<file path="src/rtl/led_scan_driver.sv">
// HUB75 scan engine for a 64x64 1/32-scan panel: requests pixels, turns them into PWM bits and
// drives shift/latch/blank/address lines. Define LED_SCAN_GAMMA_EN for a registered (c*c)>>8 gamma.
module led_scan_driver #(
    parameter int unsigned FRAME_BITS   = 16,
    parameter int unsigned PAINT_LAT    = 3,
    parameter int unsigned BLANK_CYCLES = 3,
    parameter int unsigned SUBFRAMES    = 255
) (
    input  logic                  i_clk,
    input  logic                  i_resetn,
    output logic [FRAME_BITS-1:0] o_frame,
    output logic [7:0]            o_subframe,
    output logic [5:0]            o_x,
    output logic [5:0]            o_y,
    input  logic [23:0]           i_rgb24,
    output logic [2:0]            o_led_rgb0,
    output logic [2:0]            o_led_rgb1,
    output logic [4:0]            o_led_addr,
    output logic                  o_led_sclk,
    output logic                  o_led_lat,
    output logic                  o_led_oe_n
);

`ifdef LED_SCAN_GAMMA_EN
    localparam int unsigned CapLat = PAINT_LAT + 1;
`else
    localparam int unsigned CapLat = PAINT_LAT;
`endif
    localparam int unsigned ShiftLen = 128 + CapLat + 1;
    localparam int unsigned CntW     = $clog2(ShiftLen);
    localparam int unsigned BlankW   = $clog2(BLANK_CYCLES + 1);

    localparam logic [CntW-1:0]   CntLast   = CntW'(ShiftLen - 1);
    localparam logic [CntW-1:0]   CntCap    = CntW'(CapLat);
    localparam logic [CntW-1:0]   CntReqEnd = CntW'(128);
    localparam logic [BlankW-1:0] BlankLast = BlankW'(BLANK_CYCLES - 1);
    localparam logic [7:0]        SubLast   = 8'(SUBFRAMES - 1);
    localparam logic              CapOdd    = 1'(CapLat % 2);

    typedef enum logic [1:0] {StShift, StBlank, StLatch} state_e;

    state_e                r_state;
    logic [CntW-1:0]       r_cnt;
    logic [BlankW-1:0]     r_blank;
    logic [4:0]            r_row;
    logic [FRAME_BITS-1:0] r_frame;
    logic [7:0]            r_subframe;
    logic [23:0]           r_hold;
    logic [2:0]            r_rgb0;
    logic [2:0]            r_rgb1;
    logic [4:0]            r_addr;
    logic                  r_sclk;
    logic                  r_lat;
    logic                  r_oe_n;

    logic [23:0] w_pix;
    logic        w_cap;
    logic        w_bottom;

    function automatic logic [2:0] pwm_bits(input logic [23:0] pix, input logic [7:0] sf);
        return {pix[23:16] > sf, pix[15:8] > sf, pix[7:0] > sf};
    endfunction

`ifdef LED_SCAN_GAMMA_EN
    function automatic logic [7:0] gamma8(input logic [7:0] c);
        return 8'((16'(c) * 16'(c)) >> 8);
    endfunction

    logic [23:0] r_gamma;

    always_ff @(posedge i_clk or negedge i_resetn) begin
        if (!i_resetn) begin
            r_gamma <= '0;
        end else begin
            r_gamma <= {gamma8(i_rgb24[23:16]), gamma8(i_rgb24[15:8]), gamma8(i_rgb24[7:0])};
        end
    end

    assign w_pix = r_gamma;
`else
    assign w_pix = i_rgb24;
`endif

    // Result on w_pix belongs to request (r_cnt - CapLat); odd requests are bottom-half pixels.
    assign w_cap    = (r_state == StShift) && (r_cnt >= CntCap) && (r_cnt != CntLast);
    assign w_bottom = r_cnt[0] ^ CapOdd;

    always_comb begin
        if ((r_state == StShift) && (r_cnt < CntReqEnd)) begin
            o_x = r_cnt[6:1];
            o_y = {r_cnt[0], r_row};
        end else begin
            o_x = 6'd63;
            o_y = {1'b1, r_row};
        end
    end

    always_ff @(posedge i_clk or negedge i_resetn) begin
        if (!i_resetn) begin
            r_state    <= StShift;
            r_cnt      <= '0;
            r_blank    <= '0;
            r_row      <= '0;
            r_frame    <= '0;
            r_subframe <= '0;
            r_hold     <= '0;
            r_rgb0     <= '0;
            r_rgb1     <= '0;
            r_addr     <= '0;
            r_sclk     <= 1'b0;
            r_lat      <= 1'b0;
            r_oe_n     <= 1'b1;
        end else begin
            r_sclk <= 1'b0;
            r_lat  <= 1'b0;
            unique case (r_state)
                StShift: begin
                    if (w_cap) begin
                        if (w_bottom) begin
                            r_rgb0 <= pwm_bits(r_hold, r_subframe);
                            r_rgb1 <= pwm_bits(w_pix, r_subframe);
                            r_sclk <= 1'b1;
                        end else begin
                            r_hold <= w_pix;
                        end
                    end
                    if (r_cnt == CntLast) begin
                        r_state <= StBlank;
                        r_cnt   <= '0;
                        r_blank <= '0;
                        r_oe_n  <= 1'b1;
                    end else begin
                        r_cnt <= r_cnt + 1'b1;
                    end
                end
                StBlank: begin
                    if (r_blank == BlankLast) begin
                        r_state <= StLatch;
                        r_lat   <= 1'b1;
                        r_addr  <= r_row;
                    end else begin
                        r_blank <= r_blank + 1'b1;
                    end
                end
                StLatch: begin
                    // oe_n only drops here, so the shift after reset stays blanked.
                    r_state <= StShift;
                    r_oe_n  <= 1'b0;
                    r_row   <= r_row + 5'd1;
                    if (r_row == 5'd31) begin
                        if (r_subframe == SubLast) begin
                            r_subframe <= '0;
                            r_frame    <= r_frame + 1'b1;
                        end else begin
                            r_subframe <= r_subframe + 8'd1;
                        end
                    end
                end
                default: r_state <= StShift;
            endcase
        end
    end

    assign o_frame    = r_frame;
    assign o_subframe = r_subframe;
    assign o_led_rgb0 = r_rgb0;
    assign o_led_rgb1 = r_rgb1;
    assign o_led_addr = r_addr;
    assign o_led_sclk = r_sclk;
    assign o_led_lat  = r_lat;
    assign o_led_oe_n = r_oe_n;

endmodule

</file>
<file path="config.mk">
export PLATFORM = asap7
export DESIGN_NAME = led_scan_driver
export DESIGN_NICKNAME = d
export VERILOG_FILES = /design/src/rtl/led_scan_driver.sv
export SDC_FILE = /design/constraint.sdc
export NUM_CORES = 1
export LEC_CHECK = 0
export BUFFER_PORTS_ARGS = -buffer_cell BUFx2_ASAP7_75t_R
export CAP_MARGIN = 20
export CORE_AREA = 2.5 2.5 13.3 13.5
export CORNER = WC
export DETAILED_ROUTE_END_ITERATION = 8
export DIE_AREA = 0 0 15.8 16
export GPL_TIMING_DRIVEN = 1
export PLACE_DENSITY = 0.86
export SYNTH_ARGS = -nofsm -noshare
export SYNTH_HDL_FRONTEND = slang
export SYNTH_SLANG_ARGS = --single-unit
export TNS_END_PERCENT = 5
</file>
<file path="constraint.sdc">
# times in ps, capacitances in fF
create_clock -name i_clk -period 944 [get_ports i_clk]
set_input_delay 94.4 -clock i_clk [delete_from_list [all_inputs] [get_ports i_clk]]
set_output_delay 94.4 -clock i_clk [all_outputs]
set_load 10 [all_outputs]
</file>
; ---- Word-level counts from Yosys, hierarchy flattened
; Cells that the tools add are included.
[word_totals]
register_bits = 79
inputBits = 26
out_inout_bits = 50
wordCells = 68
[op_classes]
addsub = 5
n_lt_le_gt_ge = 8
n_eq_ne = 10
mux = 17
n_bitwise = 1
n_reduce_logical = 14
[op_table]
columns = cell, n
row1 = $gt A8 B8 Y1, 6
row2 = $add A16 B1 Y16 const B, 1
row3 = $add A8 B1 Y8 const B, 2
row4 = $eq A8 B8 Y1 const B, 2
row5 = $mux W8, 2
row6 = $mux W6, 2
row7 = $reduce_and A3 Y1, 4
row8 = $ge A8 B2 Y1 const B, 1
row9 = $lt A8 B8 Y1 const B, 1
row10 = $mux W2, 4
row11 = $ne A8 B8 Y1 const B, 1
row12 = $pmux W2 S2, 2
row13 = $reduce_and A2 Y1, 4
row14 = $mux W1, 6
row15 = $add A5 B1 Y5 const B, 1
row16 = $eq A5 B5 Y1 const B, 1
row17 = $eq A2 B2 Y1 const B, 2
row18 = $ne A2 B2 Y1 const B, 2
row19 = $reduce_bool A2 Y1, 2
row20 = $logic_and A1 B1 Y1, 3
row21 = $add A2 B1 Y2 const B, 1
row22 = $eq A2 B1 Y1 const B, 1
row23 = $logic_not A2 Y1, 1
row24 = $ne A2 B1 Y1 const B, 1
row25 = other kinds (2), 2

; ---- Logic depth before layout (Yosys ltp)
; Gate-level depths: netlist of the first run.
[logic_depth]
depth_word = 5
depth_mapped = 8
depth_no_buf = 5

; ---- Least setup slack after synthesis of the first run
; OpenSTA, ideal clock, no wires.
[synth_timing]
path_kind = register to register
start = register r_subframe[7], in the netlist o_subframe[7]
end = register r_frame[10], in the netlist o_frame[10]
t_arrival_ps = 486.9
path_slack_ps = 415.2
path_stages_with_launch = 8
synth_period_minus_slack_ps = 528.8
cell_sequence = DFFASRHQNx1 BUFx2 INVx1 NAND2x1 OR5x1 BUFx6f OR5x1 XNOR2x1
[synth_between]
elab_chain_cells = 2
[synth_lines]
columns = element, line
row1 = start: declaration, 47  ; logic [7:0] r_subframe;
row2 = start signal: assignment, 155  ; r_subframe <= r_subframe + 8'd1;
row3 = $eq A8 B8 Y1, 151  ; if (r_subframe == SubLast) begin
row4 = $reduce_and A3 Y1 (no source line), n/a
row5 = end signal: assignment, 153  ; r_frame <= r_frame + 1'b1;
row6 = end: declaration, 46  ; logic [FRAME_BITS-1:0] r_frame;
; Every way passes these cells.
; A chain may end at the register's enable or synchronous reset.

; ---- Worst setup path in the final report of the first run
[layout_timing]
start = register r_state[1]
end = register r_frame[4], in the netlist o_frame[4]
[layout_between]
elab_chain_cells = 2
[layout_lines]
columns = element, line
row1 = start: declaration, 42  ; state_e r_state;
row2 = start signal: assignment, 100  ; r_state <= StShift;
row3 = start signal: assignment, 128  ; r_state <= StBlank;
row4 = start signal: assignment, 138  ; r_state <= StLatch;
row5 = $eq A2 B2 Y1, 116  ; unique case (r_state)
row6 = $reduce_and A3 Y1 (no source line), n/a
; Every way passes these cells.

==> results of run 1 <==
## how the worst min path moves through the flow
stage / to / start / cells past startpoint
after floorplan: o_led_oe_n / i_resetn / 0
after global placement: r_blank[1] / r_blank[1] / 1
after detailed placement: r_blank[1] / r_blank[1] / 1
after CTS: r_hold[4] / i_rgb24[4] / 2
after global routing: r_hold[20] / i_rgb24[20] / 2
final: o_led_rgb1[0] / i_resetn / 1
## flip-flops by register name (all words and copies together), names as in the netlist, 2 cells and up
name        cells
r_cnt           8
o_frame        16
o_led_rgb1      3
r_state         2
r_hold         24
o_subframe      8
r_row           5
o_led_rgb0      3
r_blank         2
o_led_addr      5
## cell usage after synthesis, types with 10 or more instances
library cell	n	share of area
OA21x2	33	0.047
OR3x1	25	0.030
BUFx2	30	0.030
AND2x2	12	0.015
AO21x1	18	0.022
OAI21x1	10	0.016
XOR2x2	43	0.096
INVx1	61	0.037
NAND2x1	47	0.057
OR2x2	16	0.019
OA211x2	16	0.026
XNOR2x2	18	0.040
DFFASRHQNx1	79	0.42
OR4x1	13	0.018
## per-stage QoR
step,instances,util
6_report,712,0.710
5_1_grt,712,0.710
3_5_place_dp,698,0.696
2_1_floorplan,574,-
4_1_cts,712,0.710
3_3_place_gp,698,0.696
## cell type report
cell class | instances | area share
tie | 79 | 0.0419
timing repair buffer | 77 | 0.0683
tap | 80 | 0.0283
clock inverter | 2 | 0.00195
multi-input combinational | 321 | 0.445
clock buffer | 12 | 0.0182
inverter | 62 | 0.0332
sequential | 79 | 0.363
## layer usage
layer / routed length, µm / share of wire / track usage
M7: 0 / 0 / 0
M6: 0 / 0 / 0
M5: 55 / 0.038 / 0.0224
M4: 194 / 0.13 / 0.0318
M3: 742 / 0.51 / 0.144
M2: 465 / 0.32 / 0.139
## kinds of logic (layout without fill, tap and decap cells)
logic type / count (synthesis) / count (layout)
other: 1 / 79
AO/OA/AOI/OAI: 104 / 104
adder cells (fa/ha/maj): 6 / 6
XOR/XNOR: 64 / 64
AND/OR/NAND/NOR: 147 / 147
buffers and inverters: 95 / 153
flip-flops: 79 / 79
## where the power goes
group          total, mW  switching [mW]  internal (mW)
clock network     0.0496          0.0257         0.0239
registers         0.0543         0.00186         0.0523
logic             0.0152         0.00775        0.00674
==> results.tsv, run 1 <==
metric	value	unit
cp_num_buf_inv	0	
crit_path_end	o_frame[4]	
clk_pin_slew	34	ps
worstReg2RegStart	r_state[1]	
yosys_register_bits	79	
grt_max_degree	53	
synth_comb_area_leader	simple AND/OR/NAND/NOR gates	
max_slew.worst_pin.slew	257	ps
ff_latch_area	29.9	µm²
num_rows	40	
worst_slack	342	ps
cp.depth	5	
clockBufferDepth	2	
vias	4972	
setup_viol	0	
fin_skew	6.75	ps
h-tree-depth	3	
ant_nets	0	
holdBufCountCts	0	
yosysWarnings	1	
grt_pass1_vias	4618	
async_flop_share	1.00	
hold_class	in2async	
drv_slew	0	
rsz0062_at_grt	false	
avgSynthCellArea	0.145	µm²
crit_path_frequent_cell	OR4x1	
grtUsageTotal	0.0691	
setup_tns	0	ps
multi_input_area	36.7	µm²
worstSetupEndpointType	flop	
critPathArrivalTime	667	ps
numCtsBuffers	9	
drc_errors	0	
fillers	590	
core-area	116	µm²
reg2regPathDepth	5	
crit_chain	OR2x2 -> OR5x1 -> OR4x1 -> OR4x1 -> XNOR2x2	
final_area	82.4	µm²
root_buffer	BUFx4	
critPathLaunchType	flop	
fmax	1.66	GHz
die_h	16	µm
dr.first_iter.drc_count	173	
path_class	reg2reg	
fin_total_pwr	119	µW
area_growth	14.5	%
synth_fa_ha_area_frac	0.0109	
io_pins	76	
synth-xor-area-share	0.143	
min_period	602	ps
cts_sinks	79	
drive_gt1_frac	0.381	
synth_cell_type_count	35	
reg2reg_slack	342	ps
yosys.area_share.simple	0.190	
die-area	253	µm²
timing.slew.headroom	0.196	
status	complete, no violations	
min_period_over_period	0.638	
yosysSeqAreaShare	0.416	
wl	1460	µm
crit_fanout	14	
start_util	0.620	
leakage	886	nW
post_cts_resized	0	
synth_compound_area_frac	0.166	
wl_per_cell	2.05	µm
n_antenna_cell	0	
portBuffers	75	
drt_first_pass_iters	4	
grt_overflow	0	
place_ws	348	ps
mostFrequentLayoutCells	DFFASRHQNx1, TIEHIx1, BUFx2, INVx1, NAND2x1	
nets	655	
grt_first_pass_wirelength	2300	µm
maxCapViolCount	0	
die_width	15.8	µm
gp_congestion	0.559	
required	1009	ps
cts_setup_buffers	0	
insertion_delay	92	ps
worstSetupStartpoint	r_state[1]	
path_delay_family	simple AND/OR/NAND/NOR gates	
vdd_ir_drop_max	1.03	mV
hpwl	1120	µm
fin_hold_ws	33.8	ps
rr_endpoint	o_frame[4]	
cts_tree	done	
vias_per_cell	6.98	
slowest_delay	157	ps
syn_area	72.0	µm²
powerDensity	1440	nW/µm²
netlist_instances	496	
report.final.hold_viol_count	0	
post_dp_cell_area	80.8	µm²
synthFlopType	DFFASRHQNx1	
cp_slowest_cell	DFFASRHQNx1	
Power figures use the tool's default switching activity.
==> inputs of run 2 (changes only) <==
--- a/config.mk
+++ b/config.mk
@@ -7,12 +7,12 @@
 export LEC_CHECK = 0
 export BUFFER_PORTS_ARGS = -buffer_cell BUFx2_ASAP7_75t_R
 export CAP_MARGIN = 20
-export CORE_AREA = 2.5 2.5 13.3 13.5
+export CORE_AREA = 2.5 2.5 13.7 13.9
 export CORNER = WC
 export DETAILED_ROUTE_END_ITERATION = 8
-export DIE_AREA = 0 0 15.8 16
+export DIE_AREA = 0 0 16.2 16.4
 export GPL_TIMING_DRIVEN = 1
-export PLACE_DENSITY = 0.86
+export PLACE_DENSITY = 0.81
 export SYNTH_ARGS = -nofsm -noshare
 export SYNTH_HDL_FRONTEND = slang
 export SYNTH_SLANG_ARGS = --single-unit
==> constraint.sdc (replaced) <==
# times in ps, capacitances in fF
create_clock -name i_clk -period 580 [get_ports i_clk]
set_input_delay 58 -clock i_clk [delete_from_list [all_inputs] [get_ports i_clk]]
set_output_delay 58 -clock i_clk [all_outputs]
set_load 10 [all_outputs]
==> run 2 against run 1 <==
Effect of this change: clock skew increased by 0.53 ps; die area rose by 5.1%; sequential power increased by 62%; register-to-register slack lost 250 ps; sequential share of layout area decreased by 1.3 points; largest cell class unchanged.
==> results.tsv, run 2 (synthesis gave the netlist of run 1 again) <==
metric	value	unit	change
status	complete, no violations		
root_buffer	BUFx4		
regMostFlops	r_hold		
clk_pin_slew	37	ps	+3 ps
rr_endpoint	o_led_rgb1[1]		
reg2regPathDepth	5		unchanged
fin_skew	7.28	ps	+0.530 ps
cts_tree	done		
io_pins	76		unchanged
worst_slack	86.7	ps	-255 ps
largest_register_ffs	24		unchanged
die-area	266	µm²	+5.1%
grt_max_degree	49		-7.5%
grt_first_pass_wirelength	2330	µm	+1.5%
drv_slew	0		unchanged
drt_first_pass_iters	3		-1
grtUsageTotal	0.0673		-0.00181
cts_setup_buffers	0		unchanged
crit_fanout	13		-1
clockBufferDepth	2		unchanged
maxCapViolCount	0		unchanged
core-area	123	µm²	+6.1%
post-route-util	0.694		-0.0161
rsz0062_at_grt	false		
path_class	reg2reg		
area_growth	18.8	%	
setup_viol	0		unchanged
wl	1470	µm	+0.75%
vias_per_cell	6.77		-3.0%
post_cts_resized	0		unchanged
num_rows	41		+2.5%
place_inst	713		+2.1%
fillers	674		+14%
report.final.hold_viol_count	0		unchanged
nets	694		+6.0%
worstReg2RegStart	r_cnt[5]		
reg2reg_slack	87	ps	-255 ps
ant_nets	0		unchanged
n_antenna_cell	0		unchanged
layout_commonest_cell	BUFx2		
vdd_ir_drop_max	2.49	mV	+140%
wl_m2	480	µm	+3.2%
critPathArrivalTime	558	ps	-109 ps
grt_pass1_vias	4737		+2.6%
timing.slew.headroom	0.479		+0.283
fmax	2.03	GHz	+22%
worstSetupEndpointType	flop		
min_period_over_period	0.851		+0.213
mostFrequentLayoutCells	BUFx2, DFFASRHQNx1, TIEHIx1, INVx1, NAND2x1		
die_h	16.4	µm	+2.5%
min_period	493	ps	-109 ps
insertion_delay	95	ps	+2 ps
hpwl	1130	µm	+0.86%
vias	5112		+2.8%
dr_wl_m4	172	µm	-11%
required	645	ps	-364 ps
die_width	16.2	µm	+2.5%
grt_overflow	0		unchanged
drive_gt1_frac	0.419		+0.0377
cts_sinks	79		unchanged
max_slew.worst_pin.slew	167	ps	-90.5 ps
m3_length	741	µm	-0.13%
h-tree-depth	3		unchanged
gp_congestion	0.557		-0.25%
leakage	935	nW	+5.5%
post_dp_cell_area	81.9	µm²	+1.4%
setup_tns	0	ps	unchanged
dr.first_iter.drc_count	127		-27%
start_util	0.585		-0.0357
drc_errors	0		unchanged
fin_total_pwr	195	µW	+64%
hold_class	in2async		
portBuffers	75		unchanged
place_ws	89.1	ps	-259 ps
powerDensity	2280	nW/µm²	+58%
wl_per_cell	1.94	µm	-5.0%
final_area	85.5	µm²	+3.7%
fin_hold_ws	21.1	ps	-12.7 ps
final-instance-count-excl-fill	755		+6.0%
routed.top_layer	M5		
critPathLaunchType	flop		
numCtsBuffers	9		unchanged
run 2: worst max-delay path: stages, from the launching register on:
cell and delay [ps]:
DFFASRHQNx1 126, AND5x1 76, AO21x1 97, INVx1 83, NAND2x1 37, OA211x2 43
run 2: worst max path at each step:
stage	slack, ps	startpoint	to
global route	62	r_cnt[5]	o_led_rgb1[1]
finish	87	r_cnt[5]	o_led_rgb1[1]
detailed placement	89	r_cnt[5]	o_led_rgb1[1]
CTS	83	r_cnt[5]	o_led_rgb1[1]
floorplan	51	o_subframe[7]	o_frame[10]
global placement	98	r_row[0]	o_frame[10]
run 2: metal layers:
metal,track usage,vias to the layer above
M6,0,0
M1,-,1928
M2,0.133,2848
M4,0.0307,54
M3,0.139,282
M7,0,-
M5,0.0258,0
run 2: timing repair:
item                                   in CTS  in global routing
hold buffers                               20                  6
setup endpoints to repair                   0                  0
endpoints found under the hold margin      48                 10
run 2: layout make-up:
cell class	instances	area [µm²]	area share
multi-input cells	321	36.7	0.429
well taps	82	2.39	0.0280
repair buffers	116	8.57	0.100
inverters	62	2.74	0.0321
clock buffers	12	1.37	0.0160
tie cells	79	3.46	0.0404
flip-flops and latches	79	29.9	0.350
clock inverters	4	0.335	0.00392
run 2: power by group:
| group | switching [mW] | internal [mW] |
|---|---|---|
| Sequential | 0.00296 | 0.0850 |
| Combinational | 0.0132 | 0.0128 |
| Clock | 0.0443 | 0.0360 |
| Total | 0.0605 | 0.134 |
==> inputs of run 3 (changes only) <==
==> config.mk (replaced) <==
export PLATFORM = asap7
export DESIGN_NAME = led_scan_driver
export DESIGN_NICKNAME = d
export VERILOG_FILES = /design/src/rtl/led_scan_driver.sv
export SDC_FILE = /design/constraint.sdc
export NUM_CORES = 1
export LEC_CHECK = 0
export BUFFER_PORTS_ARGS = -buffer_cell BUFx4_ASAP7_75t_R
export CAP_MARGIN = 20
export CORE_AREA = 2.5 2.5 13.3 13.5
export CORNER = WC
export DETAILED_ROUTE_END_ITERATION = 8
export DIE_AREA = 0 0 15.8 16
export GPL_TIMING_DRIVEN = 1
export PLACE_DENSITY = 0.86
export RECOVER_POWER = 100
export SYNTH_ARGS = -nofsm -noshare
export SYNTH_HDL_FRONTEND = slang
export SYNTH_SLANG_ARGS = --single-unit
export TNS_END_PERCENT = 5
==> constraint.sdc (replaced) <==
# times in ps, capacitances in fF
create_clock -name i_clk -period 590 [get_ports i_clk]
set_input_delay 59 -clock i_clk [delete_from_list [all_inputs] [get_ports i_clk]]
set_output_delay 59 -clock i_clk [all_outputs]
set_load 10 [all_outputs]
==> run 3 against run 2 <==
Effect of this change: the run now ends with max-slew violations unresolved; largest power group unchanged; final area fell by 1.7%; utilization rose by 3.0 points; combinational power fell by 6%; clock skew fell by 0.52 ps; critical endpoint is now o_frame[10].
==> results.tsv, run 3 (synthesis gave the netlist of run 1 again) <==
metric	value	unit	change
status	finished, violations left		
violations	max-slew violations		
clk_pin_slew	38	ps	about the same
vdd_ir_drop_max	1.50	mV	-40%
grt_max_degree	65		+33%
start_util	0.620		+0.0357
num_rows	40		-2.4%
cts_sinks	79		unchanged
portBuffers	75		unchanged
ant_nets	0		unchanged
numCtsBuffers	9		unchanged
hold_start	i_rgb24[8]		
required	651	ps	+7 ps
root_buffer	BUFx4		
drive_gt1_frac	0.392		-0.0268
cts_setup_buffers	0		unchanged
worstReg2RegStart	r_row[0]		
leakage	922	nW	-1.4%
hpwl	1150	µm	+1.9%
critPathLaunchType	flop		
gp_congestion	0.566		+1.5%
drt_first_pass_iters	4		+1
min_period	538	ps	+44.8 ps
insertion_delay	93	ps	-2 ps
rsz0062_at_grt	false		
vias	4965		-2.9%
setup_tns	0	ps	unchanged
post-route-util	0.724		+0.0298
dr_wl_m4	179	µm	+4.1%
fin_skew	6.76	ps	-0.524 ps
die-area	253	µm²	-4.8%
dr.first_iter.drc_count	186		+46%
cts_tree	done		
final-instance-count-excl-fill	725		-4.0%
wl	1480	µm	+1.0%
path_class	reg2reg		
drc_errors	0		unchanged
grt_pass1_vias	4740		+0.063%
critPathArrivalTime	600	ps	+41 ps
vias_per_cell	6.85		+1.1%
crit_fanout	10		-3
fmax	1.86	GHz	-8.3%
drv_slew	65		+65
wl_per_cell	2.05	µm	+5.2%
area_growth	16.7	%	
m3_length	754	µm	+1.8%
setup_viol	0		unchanged
mostFrequentLayoutCells	DFFASRHQNx1, TIEHIx1, BUFx2, INVx1, NAND2x1		
io_pins	76		unchanged
worstSetupStartpoint	r_row[0]		
nets	666		-4.0%
powerDensity	2270	nW/µm²	-0.78%
die_width	15.8	µm	-2.5%
die_h	16	µm	-2.4%
regMostFlops	r_hold		
maxCapViolCount	0		unchanged
core-area	116	µm²	-5.8%
hold_class	in2reg		
grt_first_pass_wirelength	2380	µm	+2.2%
clockBufferDepth	2		unchanged
place_inst	708		-0.70%
n_antenna_cell	0		unchanged
wl_m2	491	µm	+2.3%
largest_register_ffs	24		unchanged
h-tree-depth	3		unchanged
worst_slack	51.9	ps	-34.8 ps
grt_overflow	0		unchanged
grtUsageTotal	0.0708		+0.00348
max_slew.worst_pin.slew	452	ps	+285 ps
min_period_over_period	0.912		+0.0615
worstSetupEndpointType	flop		
timing.slew.headroom	-0.412		-0.890
place_ws	62.1	ps	-27.0 ps
report.final.hold_viol_count	0		unchanged
[run 3: cell count changes in the layout (fill, tap and decap cells not counted), sizes merged]
| cell | change |
|---|---|
| BUF | -28 |
[run 3: per-stage QoR]
stage | area [µm²] | hold slack [ps] | power [mW]
after global routing | 84.0 | 2.41 | 0.197
after global placement | 83.8 | 92.9 | 0.114
after floorplan | 75.4 | 16.2 | 0.105
after CTS | 85.5 | 7.11 | 0.191
final | 84.0 | 10.3 | 0.190
after detailed placement | 83.8 | 93.8 | 0.114
[run 3: routing by layer]
metal  part of all wire  global-route usage
M2                 0.33               0.147
M3                 0.51               0.144
M4                 0.12              0.0310
M5                0.038              0.0232
M6                    0                   0
M7                    0                   0
[run 3: critical path, cell delays in order (launching register included)]
cell	delay (ps)
DFFASRHQNx1	100
OR2x2	48
OR5x1	112
OR5x1	126
OR5x1	94
XNOR2x1	24
[run 3: area by class of cell]
type / count / area [µm²]
Clock buffer: 12 / 1.37
Clock inverter: 4 / 0.335
Fill cell: 648 / 32.0
Inverter: 62 / 2.74
Multi-Input combinational cell: 321 / 36.7
Sequential cell: 79 / 29.9
Tap cell: 80 / 2.33
Tie cell: 79 / 3.46
Timing Repair Buffer: 88 / 7.19
[run 3: worst paths after layout]
check / slack [ps] / to / depth (start not counted)
worst min register to register: 93 / r_blank[1] / 1
max in group asynchronous: 266 / r_hold[21] / 3
worst max register to register: 52 / o_frame[10] / 5
worst min-delay path: 10 / r_hold[8] / 2
worst max-delay path: 52 / o_frame[10] / 5
min in group asynchronous: 75 / r_hold[18] / 2
[run 3: timing repair]
action,4_1_cts,5_1_grt
hold endpoints to repair,0,1
hold buffers,0,1
gates resized for setup,0,0
[run 3: report_power, final]
| group | switching, mW | leakage [nW] | internal (mW) |
|---|---|---|---|
| registers | 0.00287 | 171 | 0.0836 |
| clock network | 0.0432 | 28.6 | 0.0354 |
| logic | 0.0124 | 723 | 0.0120 |
